--- config.mk ---
export PLATFORM = ihp-sg13g2
export DESIGN_NAME = timer12_down
export DESIGN_NICKNAME = d
export VERILOG_FILES = /design/src/rtl/timer_pkg.sv /design/src/rtl/timer12_down.sv
export SDC_FILE = /design/constraint.sdc
export NUM_CORES = 1
export LEC_CHECK = 0
export ABC_AREA = 1
export ABC_CLOCK_PERIOD_IN_PS = 2850
export CORE_MARGIN = 17
export CORE_UTILIZATION = 45
export CTS_BUF_LIST = sg13g2_buf_8
export CTS_CLUSTER_SIZE = 8
export DETAILED_ROUTE_END_ITERATION = 6
export DONT_BUFFER_PORTS = 1
export HOLD_SLACK_MARGIN = 0.02
export PLACE_DENSITY = 0.66
export SYNTH_ARGS = -nofsm -noshare
export SYNTH_HDL_FRONTEND = slang
export SYNTH_SLANG_ARGS = --single-unit
--- constraint.sdc ---
create_clock -name clk -period 2.85 [get_ports clk]
set_input_delay 0.4275 -clock clk [delete_from_list [all_inputs] [get_ports clk]]
set_output_delay 0.4275 -clock clk [all_outputs]
set_load 0.02 [all_outputs]
--- src/rtl/timer_pkg.sv ---
// ---------------------------------------------------------------------------
// timer_pkg
//
// Shared definitions for the Lab08 timer blocks.
//
// Contents:
//   TIMER_WIDTH    default counter / load width
//   timer_state_t  2-bit state type for the down-timer FSM
//   ST_IDLE        counter parked, waiting for a non-zero load
//   ST_RUN         counting down on enabled cycles
//   ST_DONE        one-shot finished, counter parked at zero
//
// Encoding 2'd3 is unused. The FSM treats it as illegal and recovers to
// ST_IDLE.
// ---------------------------------------------------------------------------
package timer_pkg;

    localparam int TIMER_WIDTH = 12;

    typedef logic [1:0] timer_state_t;

    localparam timer_state_t ST_IDLE = 2'd0;
    localparam timer_state_t ST_RUN  = 2'd1;
    localparam timer_state_t ST_DONE = 2'd2;

endpackage

--- src/rtl/timer12_down.sv ---
// ---------------------------------------------------------------------------
// timer12_down
//
// Loadable down-counter / timer with terminal-count detection. This is the
// count-down companion of cont12 and uses the same enable / loact / load
// control style. A non-zero preload starts the count. The counter then
// decrements on enabled cycles. When an enabled edge meets a count of 1,
// the block raises a one-cycle tc pulse and then does one of two things:
//   - one-shot (auto_reload = 0): parks at 0 in DONE;
//   - periodic (auto_reload = 1): reloads the last preload value.
//
// Ports:
//   clk          in   rising-edge clock
//   reset        in   synchronous active-high reset
//   enable       in   decrement permission, honoured only in RUN
//   loact        in   load strobe; writes load into counter and reload reg
//   load         in   [WIDTH-1:0] preload value
//   auto_reload  in   1 = periodic, 0 = one-shot (looked at on terminal edge)
//   cont         out  [WIDTH-1:0] registered current count
//   tc           out  registered terminal-count pulse, one cycle wide
//   busy         out  high while in RUN
//   done         out  sticky one-shot completion flag, high in DONE
//
// Edge priority: reset > loact > enable.
// ---------------------------------------------------------------------------
module timer12_down
    import timer_pkg::*;
#(
    parameter int WIDTH = timer_pkg::TIMER_WIDTH
) (
    input  logic             clk,
    input  logic             reset,
    input  logic             enable,
    input  logic             loact,
    input  logic [WIDTH-1:0] load,
    input  logic             auto_reload,
    output logic [WIDTH-1:0] cont,
    output logic             tc,
    output logic             busy,
    output logic             done
);

    localparam logic [WIDTH-1:0] ONE  = WIDTH'(1);
    localparam logic [WIDTH-1:0] ZERO = '0;

    timer_state_t     state_q, state_d;
    logic [WIDTH-1:0] cont_q,  cont_d;
    logic [WIDTH-1:0] rld_q,   rld_d;
    logic             tc_q,    tc_d;

    // Next-value decode.
    // A load always wins over counting, so a terminal count that lands on
    // the same edge as a load is dropped. tc defaults to 0 on every cycle,
    // which keeps the pulse one cycle wide without extra edge detection.
    // A count of 1 on an enabled edge is the terminal edge. A count of 0
    // can only appear in RUN through a corrupted state. That case parks
    // in IDLE instead of wrapping to all-ones.
    always_comb begin
        state_d = state_q;
        cont_d  = cont_q;
        rld_d   = rld_q;
        tc_d    = 1'b0;

        if (loact) begin
            cont_d  = load;
            rld_d   = load;
            state_d = (load != ZERO) ? ST_RUN : ST_IDLE;
        end else begin
            case (state_q)
                ST_IDLE: begin
                    state_d = ST_IDLE;
                end
                ST_RUN: begin
                    if (enable) begin
                        if (cont_q == ONE) begin
                            tc_d = 1'b1;
                            if (auto_reload) begin
                                cont_d  = rld_q;
                                state_d = ST_RUN;
                            end else begin
                                cont_d  = ZERO;
                                state_d = ST_DONE;
                            end
                        end else if (cont_q == ZERO) begin
                            state_d = ST_IDLE;
                        end else begin
                            cont_d = cont_q - ONE;
                        end
                    end
                end
                ST_DONE: begin
                    cont_d  = ZERO;
                    state_d = ST_DONE;
                end
                default: begin
                    cont_d  = ZERO;
                    state_d = ST_IDLE;
                end
            endcase
        end
    end

    // State, count, reload value and tc all update together on the clock.
    // Reset clears the reload register as well. A periodic timer that has
    // been reset must be loaded again before it can run.
    always_ff @(posedge clk) begin
        if (reset) begin
            state_q <= ST_IDLE;
            cont_q  <= ZERO;
            rld_q   <= ZERO;
            tc_q    <= 1'b0;
        end else begin
            state_q <= state_d;
            cont_q  <= cont_d;
            rld_q   <= rld_d;
            tc_q    <= tc_d;
        end
    end

    // Status outputs are decoded straight from the registered state, so
    // they have no path from the inputs.
    assign cont = cont_q;
    assign tc   = tc_q;
    assign busy = (state_q == ST_RUN);
    assign done = (state_q == ST_DONE);

endmodule

==> impl_metrics.env, run 1 <==
export IMPL_worst_path_max_fanout=8
export IMPL_diodes=0
export IMPL_drive_gt1_share_pct=4.84
export IMPL_holdPathEnd="rld_q[2]$_SDFFE_PP0P_"
export IMPL_root_buffer="buf_8"
export IMPL_rr_endpoint="cont[1]$_SDFFE_PP0P_"
export IMPL_synth_seq_cells=27
export IMPL_grt_use_total_pct=6.18
export IMPL_start_util_pct=48.4
export IMPL_max_slew_margin_pct=90.1
export IMPL_postCtsHoldBufs=0
export IMPL_use_metal4_pct=0
export IMPL_insertion_delay_ps=140
export IMPL_slew_viol_final=0
export IMPL_slowest_stage="dfrbpq_1"
export IMPL_min_period_over_period_pct=60.3
export IMPL_rrSetupSlack_ps=1130
export IMPL_path_clk_slew_ps=30
export IMPL_hold_viol=0
export IMPL_crit_chain="nor2_2 > nand2_2 > nor2b_2 > nand3_1 > nand2_1 > nand2_2 > buf_1 > buf_1 > buf_1 > o21ai_1 > nor2_1 > nor2_1"
export IMPL_cts_setup_buffers=0
export IMPL_hp_start="rld_q[2]$_SDFFE_PP0P_"
export IMPL_reg2reg_depth=12
export IMPL_use_metal2_pct=13.4
export IMPL_gr_usage_metal3_pct=11.5
export IMPL_via_per_inst=5.78
export IMPL_grt_max_degree=17
export IMPL_cp_data_required_time_ps=2870
export IMPL_setup_viol=0
export IMPL_maxCapViolCount=0
export IMPL_drc=0
export IMPL_rsz0062_at_grt="false"
export IMPL_antenna_found_initial=0
export IMPL_drtIter0Drc=40
export IMPL_critPathMaxStageDelay_ps=260
export IMPL_fin_skew_ps=1.57
export IMPL_hold_path_class="reg2reg"
export IMPL_busiest_layer="Metal2"
export IMPL_firstDrtPassIters=4
export IMPL_die_w_um=115
export IMPL_fmax_ghz=0.582
export IMPL_worst_pin_slew_ps=247
export IMPL_cp_arrival_ps=1740
export IMPL_avgSynthCellArea_um2=13.5
export IMPL_routed_wl_mm=5.54
export IMPL_utilization_pct=53.2
export IMPL_ios=32
export IMPL_finalSetupTns_ps=0
export IMPL_cellLeakagePower_nw=183
export IMPL_clock_sinks=27
export IMPL_ys_types=24
export IMPL_place_gp_congestion=0.522
export IMPL_grt_pass1_vias=1480
export IMPL_layout_setup_ws_ps=1130
export IMPL_cp_end_kind="flop"
export IMPL_tapCellCount=0
export IMPL_cts_made_buffers=5
export IMPL_clk_path_buf_depth=2
export IMPL_min_path_cells=2
export IMPL_cts_tree="built"
export IMPL_vias=1434
export IMPL_syn_inst=217
export IMPL_start_kind="flop"
export IMPL_crit_path_frequent_cell="buf_1"
export IMPL_ir_drop_mv=2.42
export IMPL_ant_nets=0
export IMPL_fillers=374
export IMPL_hpwl_mm=4.49
export IMPL_seq_area_frac_synth_pct=45.1
export IMPL_final_nets=266
export IMPL_synth_cell_area_mm2=0.00294
export IMPL_ys_warn_count=1
export IMPL_critPathKind="reg2reg"
export IMPL_ctsResizeCount=0
export IMPL_final_min_clock_period_ps=1720
export IMPL_overflow=0
export IMPL_p_per_area_mw_per_mm2=271
export IMPL_ctsHtreeMaxLevel=2
export IMPL_port_buffers=0
export IMPL_layout_commonest_cell="nand2_1"
export IMPL_layout_common_cells="nand2_1, dfrbpq_1, tiehi"
export IMPL_pre_cts_ws_ps=1160
export IMPL_drv_fanout=0
export IMPL_status="finished, final reports clean"
export IMPL_rows=20
export IMPL_grt_pass1_wl_mm=8.63
export IMPL_die_area_mm2=0.0132
export IMPL_design_core_area_mm2=0.00606
export IMPL_r2r_start="cont[0]$_SDFFE_PP0P_"
export IMPL_area_growth_pct=9.89
export IMPL_wl_per_cell_um=22.4
export IMPL_die_h_um=115
## sequential cells by signal, indices dropped and copies added (netlist names)
name     count
rld_q       12
tc           1
state_q      2
cont        12
## worst max-delay path: cells and delay by family (launching register included)
| kind | cells | cell delay [ps] |
|---|---|---|
| buffers and inverters | 3 | 440 |
| AO/OA/AOI/OAI | 1 | 70 |
| flip-flops | 1 | 260 |
| AND/OR/NAND/NOR | 8 | 810 |
## metal layers
metal   wire length [um]  part of all wire, %
Metal5                 0                    0
Metal2              2600                   47
Metal4                57                  1.0
Metal3              2880                   52
## cell usage after synthesis
master	count	share of area (%)
xnor2_1	3	1.5
nand2b_1	1	0.31
a21oi_1	16	4.9
nor3_1	5	1.5
nor2_1	25	6.2
buf_1	6	1.5
a21o_1	4	1.7
buf_4	2	0.99
nand4_1	3	1.1
nor4_1	4	1.5
nand2_2	3	1.1
nand3_1	16	4.9
nor2b_2	1	0.43
inv_1	19	3.5
and2_1	4	1.2
nor2b_1	12	3.7
a22oi_1	3	1.1
o21ai_1	16	4.9
nor3_2	1	0.56
nor2_2	2	0.74
tiehi	1	0.25
xor2_1	2	0.99
nand2_1	41	10
dfrbpq_1	27	45
## kinds of logic after synthesis
| kind of cell | share of synthesized area [%] |
|---|---|
| AO/OA/AOI/OAI | 12.7 |
| flip-flops | 45.1 |
| buffers and inverters | 6.00 |
| other | 0.247 |
| AND/OR/NAND/NOR | 33.5 |
| XOR/XNOR | 2.47 |
## per-stage QoR
stage	total power, W	hold slack (ps)	cells	instance area (um^2)
floorplan	0.000639	272	243	3120
global placement	0.000656	283	242	3100
detailed placement	0.000656	287	242	3100
CTS	0.000880	297	248	3230
global route	0.000906	321	248	3230
finish	0.000873	293	248	3230
## area by class of cell
type | instances | area, um^2 | area share [%]
Clock buffer | 5 | 118 | 3.66
Clock inverter | 1 | 5.44 | 0.169
Inverter | 19 | 103 | 3.21
Multi-Input combinational cell | 162 | 1430 | 44.3
Sequential cell | 27 | 1320 | 41.0
Tie cell | 27 | 196 | 6.07
Timing Repair Buffer | 7 | 50.8 | 1.57
## power breakdown
group	switching (W)	total, W	internal (W)
Sequential	0.0000225	0.000563	0.000540
Combinational	0.0000555	0.0000905	0.0000349
Clock	0.0000893	0.000220	0.000131
Total	0.000167	0.000873	0.000706
## worst max path at each step
stage,cells after the start,slack [ps],startpoint,endpoint
after detailed placement,12,1160,cont[0]$_SDFFE_PP0P_,cont[1]$_SDFFE_PP0P_
after CTS,12,1140,cont[0]$_SDFFE_PP0P_,cont[1]$_SDFFE_PP0P_
after floorplan,8,1630,loact,cont[9]$_SDFFE_PP0P_
final,12,1130,cont[0]$_SDFFE_PP0P_,cont[1]$_SDFFE_PP0P_
after global routing,12,950,cont[0]$_SDFFE_PP0P_,cont[1]$_SDFFE_PP0P_
after global placement,11,1250,cont[0]$_SDFFE_PP0P_,cont[1]$_SDFFE_PP0P_
(Power assumes the default switching activity.)
==> run 2, diff against run 1 <==
--- a/config.mk
+++ b/config.mk
@@ -5,8 +5,8 @@
 export SDC_FILE = /design/constraint.sdc
 export NUM_CORES = 1
 export LEC_CHECK = 0
-export ABC_AREA = 1
-export ABC_CLOCK_PERIOD_IN_PS = 2850
+export ABC_AREA = 0
+export ABC_CLOCK_PERIOD_IN_PS = 1400
 export CORE_MARGIN = 17
 export CORE_UTILIZATION = 45
 export CTS_BUF_LIST = sg13g2_buf_8
@@ -14,7 +14,7 @@
 export DETAILED_ROUTE_END_ITERATION = 6
 export DONT_BUFFER_PORTS = 1
 export HOLD_SLACK_MARGIN = 0.02
-export PLACE_DENSITY = 0.66
+export PLACE_DENSITY = 0.69
 export SYNTH_ARGS = -nofsm -noshare
 export SYNTH_HDL_FRONTEND = slang
 export SYNTH_SLANG_ARGS = --single-unit
==> constraint.sdc (replaced) <==
create_clock -name clk -period 1.4 [get_ports clk]
set_input_delay 0.21 -clock clk [delete_from_list [all_inputs] [get_ports clk]]
set_output_delay 0.21 -clock clk [all_outputs]
set_load 0.02 [all_outputs]
==> run 2 against run 1 <==
Sequential power is 97% higher. Flip-flop and latch count stayed put. Clock-buffer cell count stayed put. Maximum frequency is 31% higher.
==> impl_metrics.env, run 2 <==
export IMPL_ios=32
export IMPL_hpwl_mm=4.60
export IMPL_max_slew_margin_pct=86.8
export IMPL_cp_arrival_ps=1300
export IMPL_seqCellArea_mm2=0.00132
export IMPL_ctsHtreeMaxLevel=2
export IMPL_clk_path_buf_depth=2
export IMPL_vias=1454
export IMPL_die_h_um=113
export IMPL_firstDrtPassIters=4
export IMPL_layout_common_cells="a21oi_1, dfrbpq_1, tiehi"
export IMPL_metal3_length_mm=2.55
export IMPL_ir_drop_mv=8.42
export IMPL_total_power_w=0.00177
export IMPL_crit_buf_inv=0
export IMPL_port_buffers=0
export IMPL_clock_sinks=27
export IMPL_area_growth_pct=11.6
export IMPL_tapCellCount=0
export IMPL_worst_pin_slew_ps=330
export IMPL_ys_types=30
export IMPL_start_kind="flop"
export IMPL_slowest_stage="and4_2"
export IMPL_fmax_ghz=0.765
export IMPL_route_metal4_wl_um=135
export IMPL_min_period_over_period_pct=93.4
export IMPL_cp_end_kind="flop"
export IMPL_rows=20
export IMPL_layout_commonest_cell="a21oi_1"
export IMPL_cts_setup_buffers=0
export IMPL_rr_endpoint="cont[10]$_SDFFE_PP0P_"
export IMPL_path_clk_slew_ps=30
export IMPL_holdPathEnd="cont[8]$_SDFFE_PP0P_"
export IMPL_yosys_area_top_type="dfrbpq_1"
export IMPL_insertion_delay_ps=140
export IMPL_hold_path_class="in2reg"
export IMPL_crit_chain="nor3_2 > and4_2 > and4_2 > a221oi_1 > a221oi_1"
export IMPL_design_core_area_mm2=0.00595
export IMPL_die_area_mm2=0.0129
export IMPL_ant_nets=0
export IMPL_antenna_found_initial=0
export IMPL_crit_family="simple AND/OR/NAND/NOR gates"
export IMPL_routed_wl_mm=5.81
export IMPL_seq_area_frac_synth_pct=46.6
export IMPL_syn_inst=181
export IMPL_rsz0062_at_grt="false"
export IMPL_cts_tree="built"
export IMPL_final_min_clock_period_ps=1310
export IMPL_p_per_area_mw_per_mm2=559
export IMPL_start_util_pct=47.7
export IMPL_synth_most_common_cell="a21oi_1"
export IMPL_worst_path_max_fanout=8
export IMPL_synth_cell_area_mm2=0.00284
export IMPL_rrSetupSlack_ps=90
export IMPL_cellLeakagePower_nw=185
export IMPL_diodes=0
export IMPL_place_area_mm2=0.00303
export IMPL_wl_per_cell_um=25.9
export IMPL_synth_common_cells="a21oi_1, dfrbpq_1, nand2_1, o21ai_1, nand2b_1"
export IMPL_final_nets=242
export IMPL_worst_hold_slack_ps=112
export IMPL_drtIter0Drc=95
export IMPL_critPathMaxStageDelay_ps=250
export IMPL_grt_max_degree=35
export IMPL_design_area_mm2=0.00317
export IMPL_critPathKind="reg2reg"
export IMPL_maxCapViolCount=0
export IMPL_wl_metal2_mm=3.12
export IMPL_reg2reg_depth=5
export IMPL_place_gp_congestion=0.509
export IMPL_slew_viol_final=0
export IMPL_hp_start="reset"
export IMPL_grt_use_total_pct=6.62
export IMPL_drc=0
export IMPL_drive_gt1_share_pct=6.70
export IMPL_via_per_inst=6.49
export IMPL_cts_made_buffers=5
export IMPL_synth_top_cell_area_share_pct=46.6
export IMPL_ys_warn_count=1
export IMPL_synth_area_top_cells="dfrbpq_1, a21oi_1, o21ai_1"
export IMPL_synth_flop_cell="dfrbpq_1"
export IMPL_utilization_pct=53.2
export IMPL_min_path_cells=1
export IMPL_r2r_start="cont[6]$_SDFFE_PP0P_"
export IMPL_grt_pass1_wl_mm=9.34
export IMPL_grt_pass1_vias=1449
export IMPL_die_w_um=113
export IMPL_multiInputGateArea_mm2=0.00135
export IMPL_synth_seq_cells=27
export IMPL_overflow=0
export IMPL_fin_skew_ps=3.54
export IMPL_status="finished, final reports clean"
export IMPL_cp_data_required_time_ps=1390
export IMPL_fillers=350
export IMPL_hold_viol=0
export IMPL_drv_fanout=0
export IMPL_finalSetupTns_ps=0
export IMPL_setup_viol=0
export IMPL_avgSynthCellArea_um2=15.7
export IMPL_root_buffer="buf_8"
-- run 2: changes by cell type in the layout (fill, tap and decap cells not counted), sizes merged, moves of 12 or more --
cell and change:
a21oi +14, nor2b -12, nand2b +12, buf +13, inv -14, nand2 -23, nor2 -21
-- run 2: worst max-delay path by stage --
stage / start / to / slack [ps] / cells after the start
6_report: cont[6]$_SDFFE_PP0P_ / cont[10]$_SDFFE_PP0P_ / 90 / 5
5_1_grt: cont[6]$_SDFFE_PP0P_ / cont[10]$_SDFFE_PP0P_ / 4 / 5
4_1_cts: cont[6]$_SDFFE_PP0P_ / cont[0]$_SDFFE_PP0P_ / 80 / 6
3_5_place_dp: cont[6]$_SDFFE_PP0P_ / cont[0]$_SDFFE_PP0P_ / 100 / 6
3_3_place_gp: cont[11]$_SDFFE_PP0P_ / cont[0]$_SDFFE_PP0P_ / 120 / 6
2_1_floorplan: cont[0]$_SDFFE_PP0P_ / cont[8]$_SDFFE_PP0P_ / 90 / 7
-- run 2: kinds of logic (layout without fill, tap and decap cells) --
kind of cell              Yosys count  in the layout  share of synthesized area [%]
other                               1             27                          0.256
buffers and inverters              14             31                           6.01
AOI/OAI and AO/OA                  56             56                           19.2
and+or+nand+nor                    79             79                           25.9
DFF                                27             27                           46.6
xor gates and xnor gates            4              4                           2.04
-- run 2: timing repair --
item                                    CTS  global route
gates resized for setup                   0             3
hold buffers                              0             0
endpoints found under the setup margin    0             6
-- run 2: metal layers --
layer | up-vias | track usage, % | part of all wire [%]
Metal5 | - | 0 | 0.052
Metal3 | 38 | 10.3 | 44
Metal2 | 688 | 16.9 | 54
Metal1 | 726 | - | -
Metal4 | 2 | 0.113 | 2.3
-- run 2: layout make-up --
cell class | count | share of cell area (%)
inverter | 5 | 0.859
multi-input combinational | 139 | 42.7
sequential | 27 | 41.8
tie | 27 | 6.19
clock buffer | 5 | 3.72
timing repair buffer | 20 | 4.64
clock inverter | 1 | 0.172
-- run 2: power by group --
group | switching, W | internal [W] | total [W]
sequential | 0.0000194 | 0.00110 | 0.00111
combinational | 0.000129 | 0.0000740 | 0.000203
clock | 0.000187 | 0.000266 | 0.000453
-- run 2: per-stage QoR --
| step | setup WS [ps] | std cells |
|---|---|---|
| after global placement | 125 | 218 |
| after CTS | 80.2 | 224 |
| final | 92.8 | 224 |
| after global routing | 4.13 | 224 |
| after detailed placement | 101 | 218 |
| after floorplan | 88.2 | 207 |
-- run 2: worst register-to-register path, stage by stage, from the launching register on --
cell and delay, ps:
dfrbpq_1 220, nor3_2 150, and4_2 240, and4_2 250
a221oi_1 120, a221oi_1 180
==> run 3, diff against run 2 <==
--- a/config.mk
+++ b/config.mk
@@ -8,13 +8,13 @@
 export ABC_AREA = 0
 export ABC_CLOCK_PERIOD_IN_PS = 1400
 export CORE_MARGIN = 17
-export CORE_UTILIZATION = 45
+export CORE_UTILIZATION = 25
 export CTS_BUF_LIST = sg13g2_buf_8
 export CTS_CLUSTER_SIZE = 8
 export DETAILED_ROUTE_END_ITERATION = 6
 export DONT_BUFFER_PORTS = 1
 export HOLD_SLACK_MARGIN = 0.02
-export PLACE_DENSITY = 0.69
+export PLACE_DENSITY = 0.45
 export SYNTH_ARGS = -nofsm -noshare
 export SYNTH_HDL_FRONTEND = slang
 export SYNTH_SLANG_ARGS = --single-unit
==> run 3 against run 2 <==
Combinational power about the same. Die area is 54% higher. Power about the same. Final cell count increased by 0.89%. Final area rose by 0.11%. Clock-buffer cell count stayed put. Clock skew is 1.5 ps lower. Non-clock buffer count increased by 2. Critical path type unchanged. Critical endpoint unchanged. Largest power group unchanged. Highest routed layer unchanged.
==> impl_metrics.env, run 3 (synthesis results as in run 2) <==
export IMPL_hold_viol=0
export IMPL_cts_tree="built"
export IMPL_slew_viol_final=0
export IMPL_worst_path_max_fanout=5
export IMPL_fillers=759
export IMPL_design_area_mm2=0.00317
export IMPL_seqCellArea_mm2=0.00132
export IMPL_drtIter0Drc=91
export IMPL_crit_path_frequent_cell="a221oi_1"
export IMPL_port_buffers=0
export IMPL_ios=32
export IMPL_final_min_clock_period_ps=1310
export IMPL_cts_setup_buffers=0
export IMPL_place_area_mm2=0.00305
export IMPL_diodes=0
export IMPL_worst_pin_slew_ps=367
export IMPL_grt_use_total_pct=4.57
export IMPL_setup_viol=0
export IMPL_clock_sinks=27
export IMPL_tapCellCount=0
export IMPL_start_util_pct=26.2
export IMPL_antenna_found_initial=0
export IMPL_max_slew_margin_pct=85.3
export IMPL_grt_max_degree=35
export IMPL_ir_drop_mv=4.36
export IMPL_drv_fanout=0
export IMPL_fin_cells=226
export IMPL_routed_wl_mm=6.35
export IMPL_cp_end_kind="flop"
export IMPL_status="finished, final reports clean"
export IMPL_rows=27
export IMPL_drc=0
export IMPL_min_period_over_period_pct=93.6
export IMPL_rsz0062_at_grt="false"
export IMPL_path_clk_slew_ps=30
export IMPL_insertion_delay_ps=140
export IMPL_combPwrFrac_pct=11.3
export IMPL_crit_chain="nor4_2 > buf_1 > nand3_1 > xnor2_1 > nor2_1 > a221oi_1 > a221oi_1"
export IMPL_switching_share_pct=18.9
export IMPL_final_nets=244
export IMPL_die_h_um=141
export IMPL_hpwl_mm=5.05
export IMPL_cp_data_required_time_ps=1400
export IMPL_crit_family="simple AND/OR/NAND/NOR gates"
export IMPL_ant_nets=0
export IMPL_wl_per_cell_um=28.1
export IMPL_p_per_area_mw_per_mm2=558
export IMPL_start_kind="flop"
export IMPL_crit_buf_inv=1
export IMPL_total_power_w=0.00177
export IMPL_drive_gt1_share_pct=6.19
export IMPL_rrSetupSlack_ps=90
export IMPL_layout_common_cells="a21oi_1, dfrbpq_1, tiehi"
export IMPL_clkPwrFrac_pct=25.7
export IMPL_ctsHtreeMaxLevel=2
export IMPL_critPathMaxStageDelay_ps=220
export IMPL_design_core_area_mm2=0.0108
export IMPL_die_w_um=141
export IMPL_maxCapViolCount=0
export IMPL_place_gp_congestion=0.463
export IMPL_placed_cells=220
export IMPL_fin_skew_ps=2.01
export IMPL_vias=1346
export IMPL_root_buffer="buf_8"
export IMPL_cts_made_buffers=5
export IMPL_power_switching_w=0.000335
export IMPL_postCtsHoldBufs=0
export IMPL_cp_arrival_ps=1310
export IMPL_finalSetupTns_ps=0
export IMPL_clk_path_buf_depth=2
export IMPL_firstDrtPassIters=4
export IMPL_slowest_stage="dfrbpq_1"
export IMPL_pwr_share_seq_pct=63.0
export IMPL_critPathKind="reg2reg"
export IMPL_multiInputGateArea_mm2=0.00134
export IMPL_grt_pass1_vias=1480
export IMPL_hold_path_class="in2reg"
export IMPL_die_area_mm2=0.0198
export IMPL_ctsResizeCount=0
export IMPL_overflow=0
export IMPL_cellLeakagePower_nw=484
export IMPL_layout_commonest_cell="a21oi_1"
export IMPL_grt_pass1_wl_mm=9.73
export IMPL_area_growth_pct=11.7
export IMPL_via_per_inst=5.96
export IMPL_p_int_w=0.00144
export IMPL_fmax_ghz=0.763
[run 3: cell types whose count changed in the layout (fill, tap and decap cells not counted), sizes merged]
cell	delta
buf	+2
[run 3: worst paths after layout]
check | startpoint | to | cells after the start
setup / recovery | cont[3]$_SDFFE_PP0P_ | cont[10]$_SDFFE_PP0P_ | 7
hold / removal | reset | cont[8]$_SDFFE_PP0P_ | 1
setup reg to reg | cont[3]$_SDFFE_PP0P_ | cont[10]$_SDFFE_PP0P_ | 7
hold reg to reg | rld_q[7]$_SDFFE_PP0P_ | rld_q[7]$_SDFFE_PP0P_ | 2
[run 3: layout make-up]
class	instances	share of cell area, %
Multi-Input combinational cell	139	42.2
Timing Repair Buffer	22	5.15
Tie cell	27	6.18
Clock buffer	5	3.72
Inverter	5	0.858
Clock inverter	1	0.172
Sequential cell	27	41.7
[run 3: worst register-to-register path, delay by kind of cell, from the launching register on]
kind	cells	stage delay, ps
DFF	1	220
xor gates and xnor gates	1	140
AOI/OAI and AO/OA	2	240
buffers and inverters	1	150
and+or+nand+nor	3	420
[run 3: metrics by stage]
| stage | setup slack (ps) | hold WS (ps) | util, % |
|---|---|---|---|
| CTS | 83.9 | 113 | 29.3 |
| global placement | 89.1 | 270 | 28.2 |
| finish | 89.7 | 114 | 29.3 |
| floorplan | 88.2 | 284 | - |
| global route | 1.03 | 109 | 29.3 |
| detailed placement | 106 | 271 | 28.2 |
[run 3: power by group through the flow]
stage | sequential, W | combinational (W) | clock [W]
after floorplan | 0.00114 | 0.000148 | 0
after global placement | 0.00113 | 0.000203 | 0
after detailed placement | 0.00113 | 0.000200 | 0
after CTS | 0.00112 | 0.000202 | 0.000472
after global routing | 0.00112 | 0.000227 | 0.000503
final | 0.00112 | 0.000200 | 0.000455
[run 3: metal layers]
| layer | part of all wire [%] | wire [um] | vias to the layer above | GRT usage [%] |
|---|---|---|---|---|
| Metal5 | 0.047 | 3 | - | 0 |
| Metal4 | 2.7 | 169 | 2 | 0.376 |
| Metal3 | 45 | 2840 | 19 | 7.22 |
| Metal2 | 53 | 3330 | 593 | 11.2 |
| Metal1 | - | - | 732 | - |
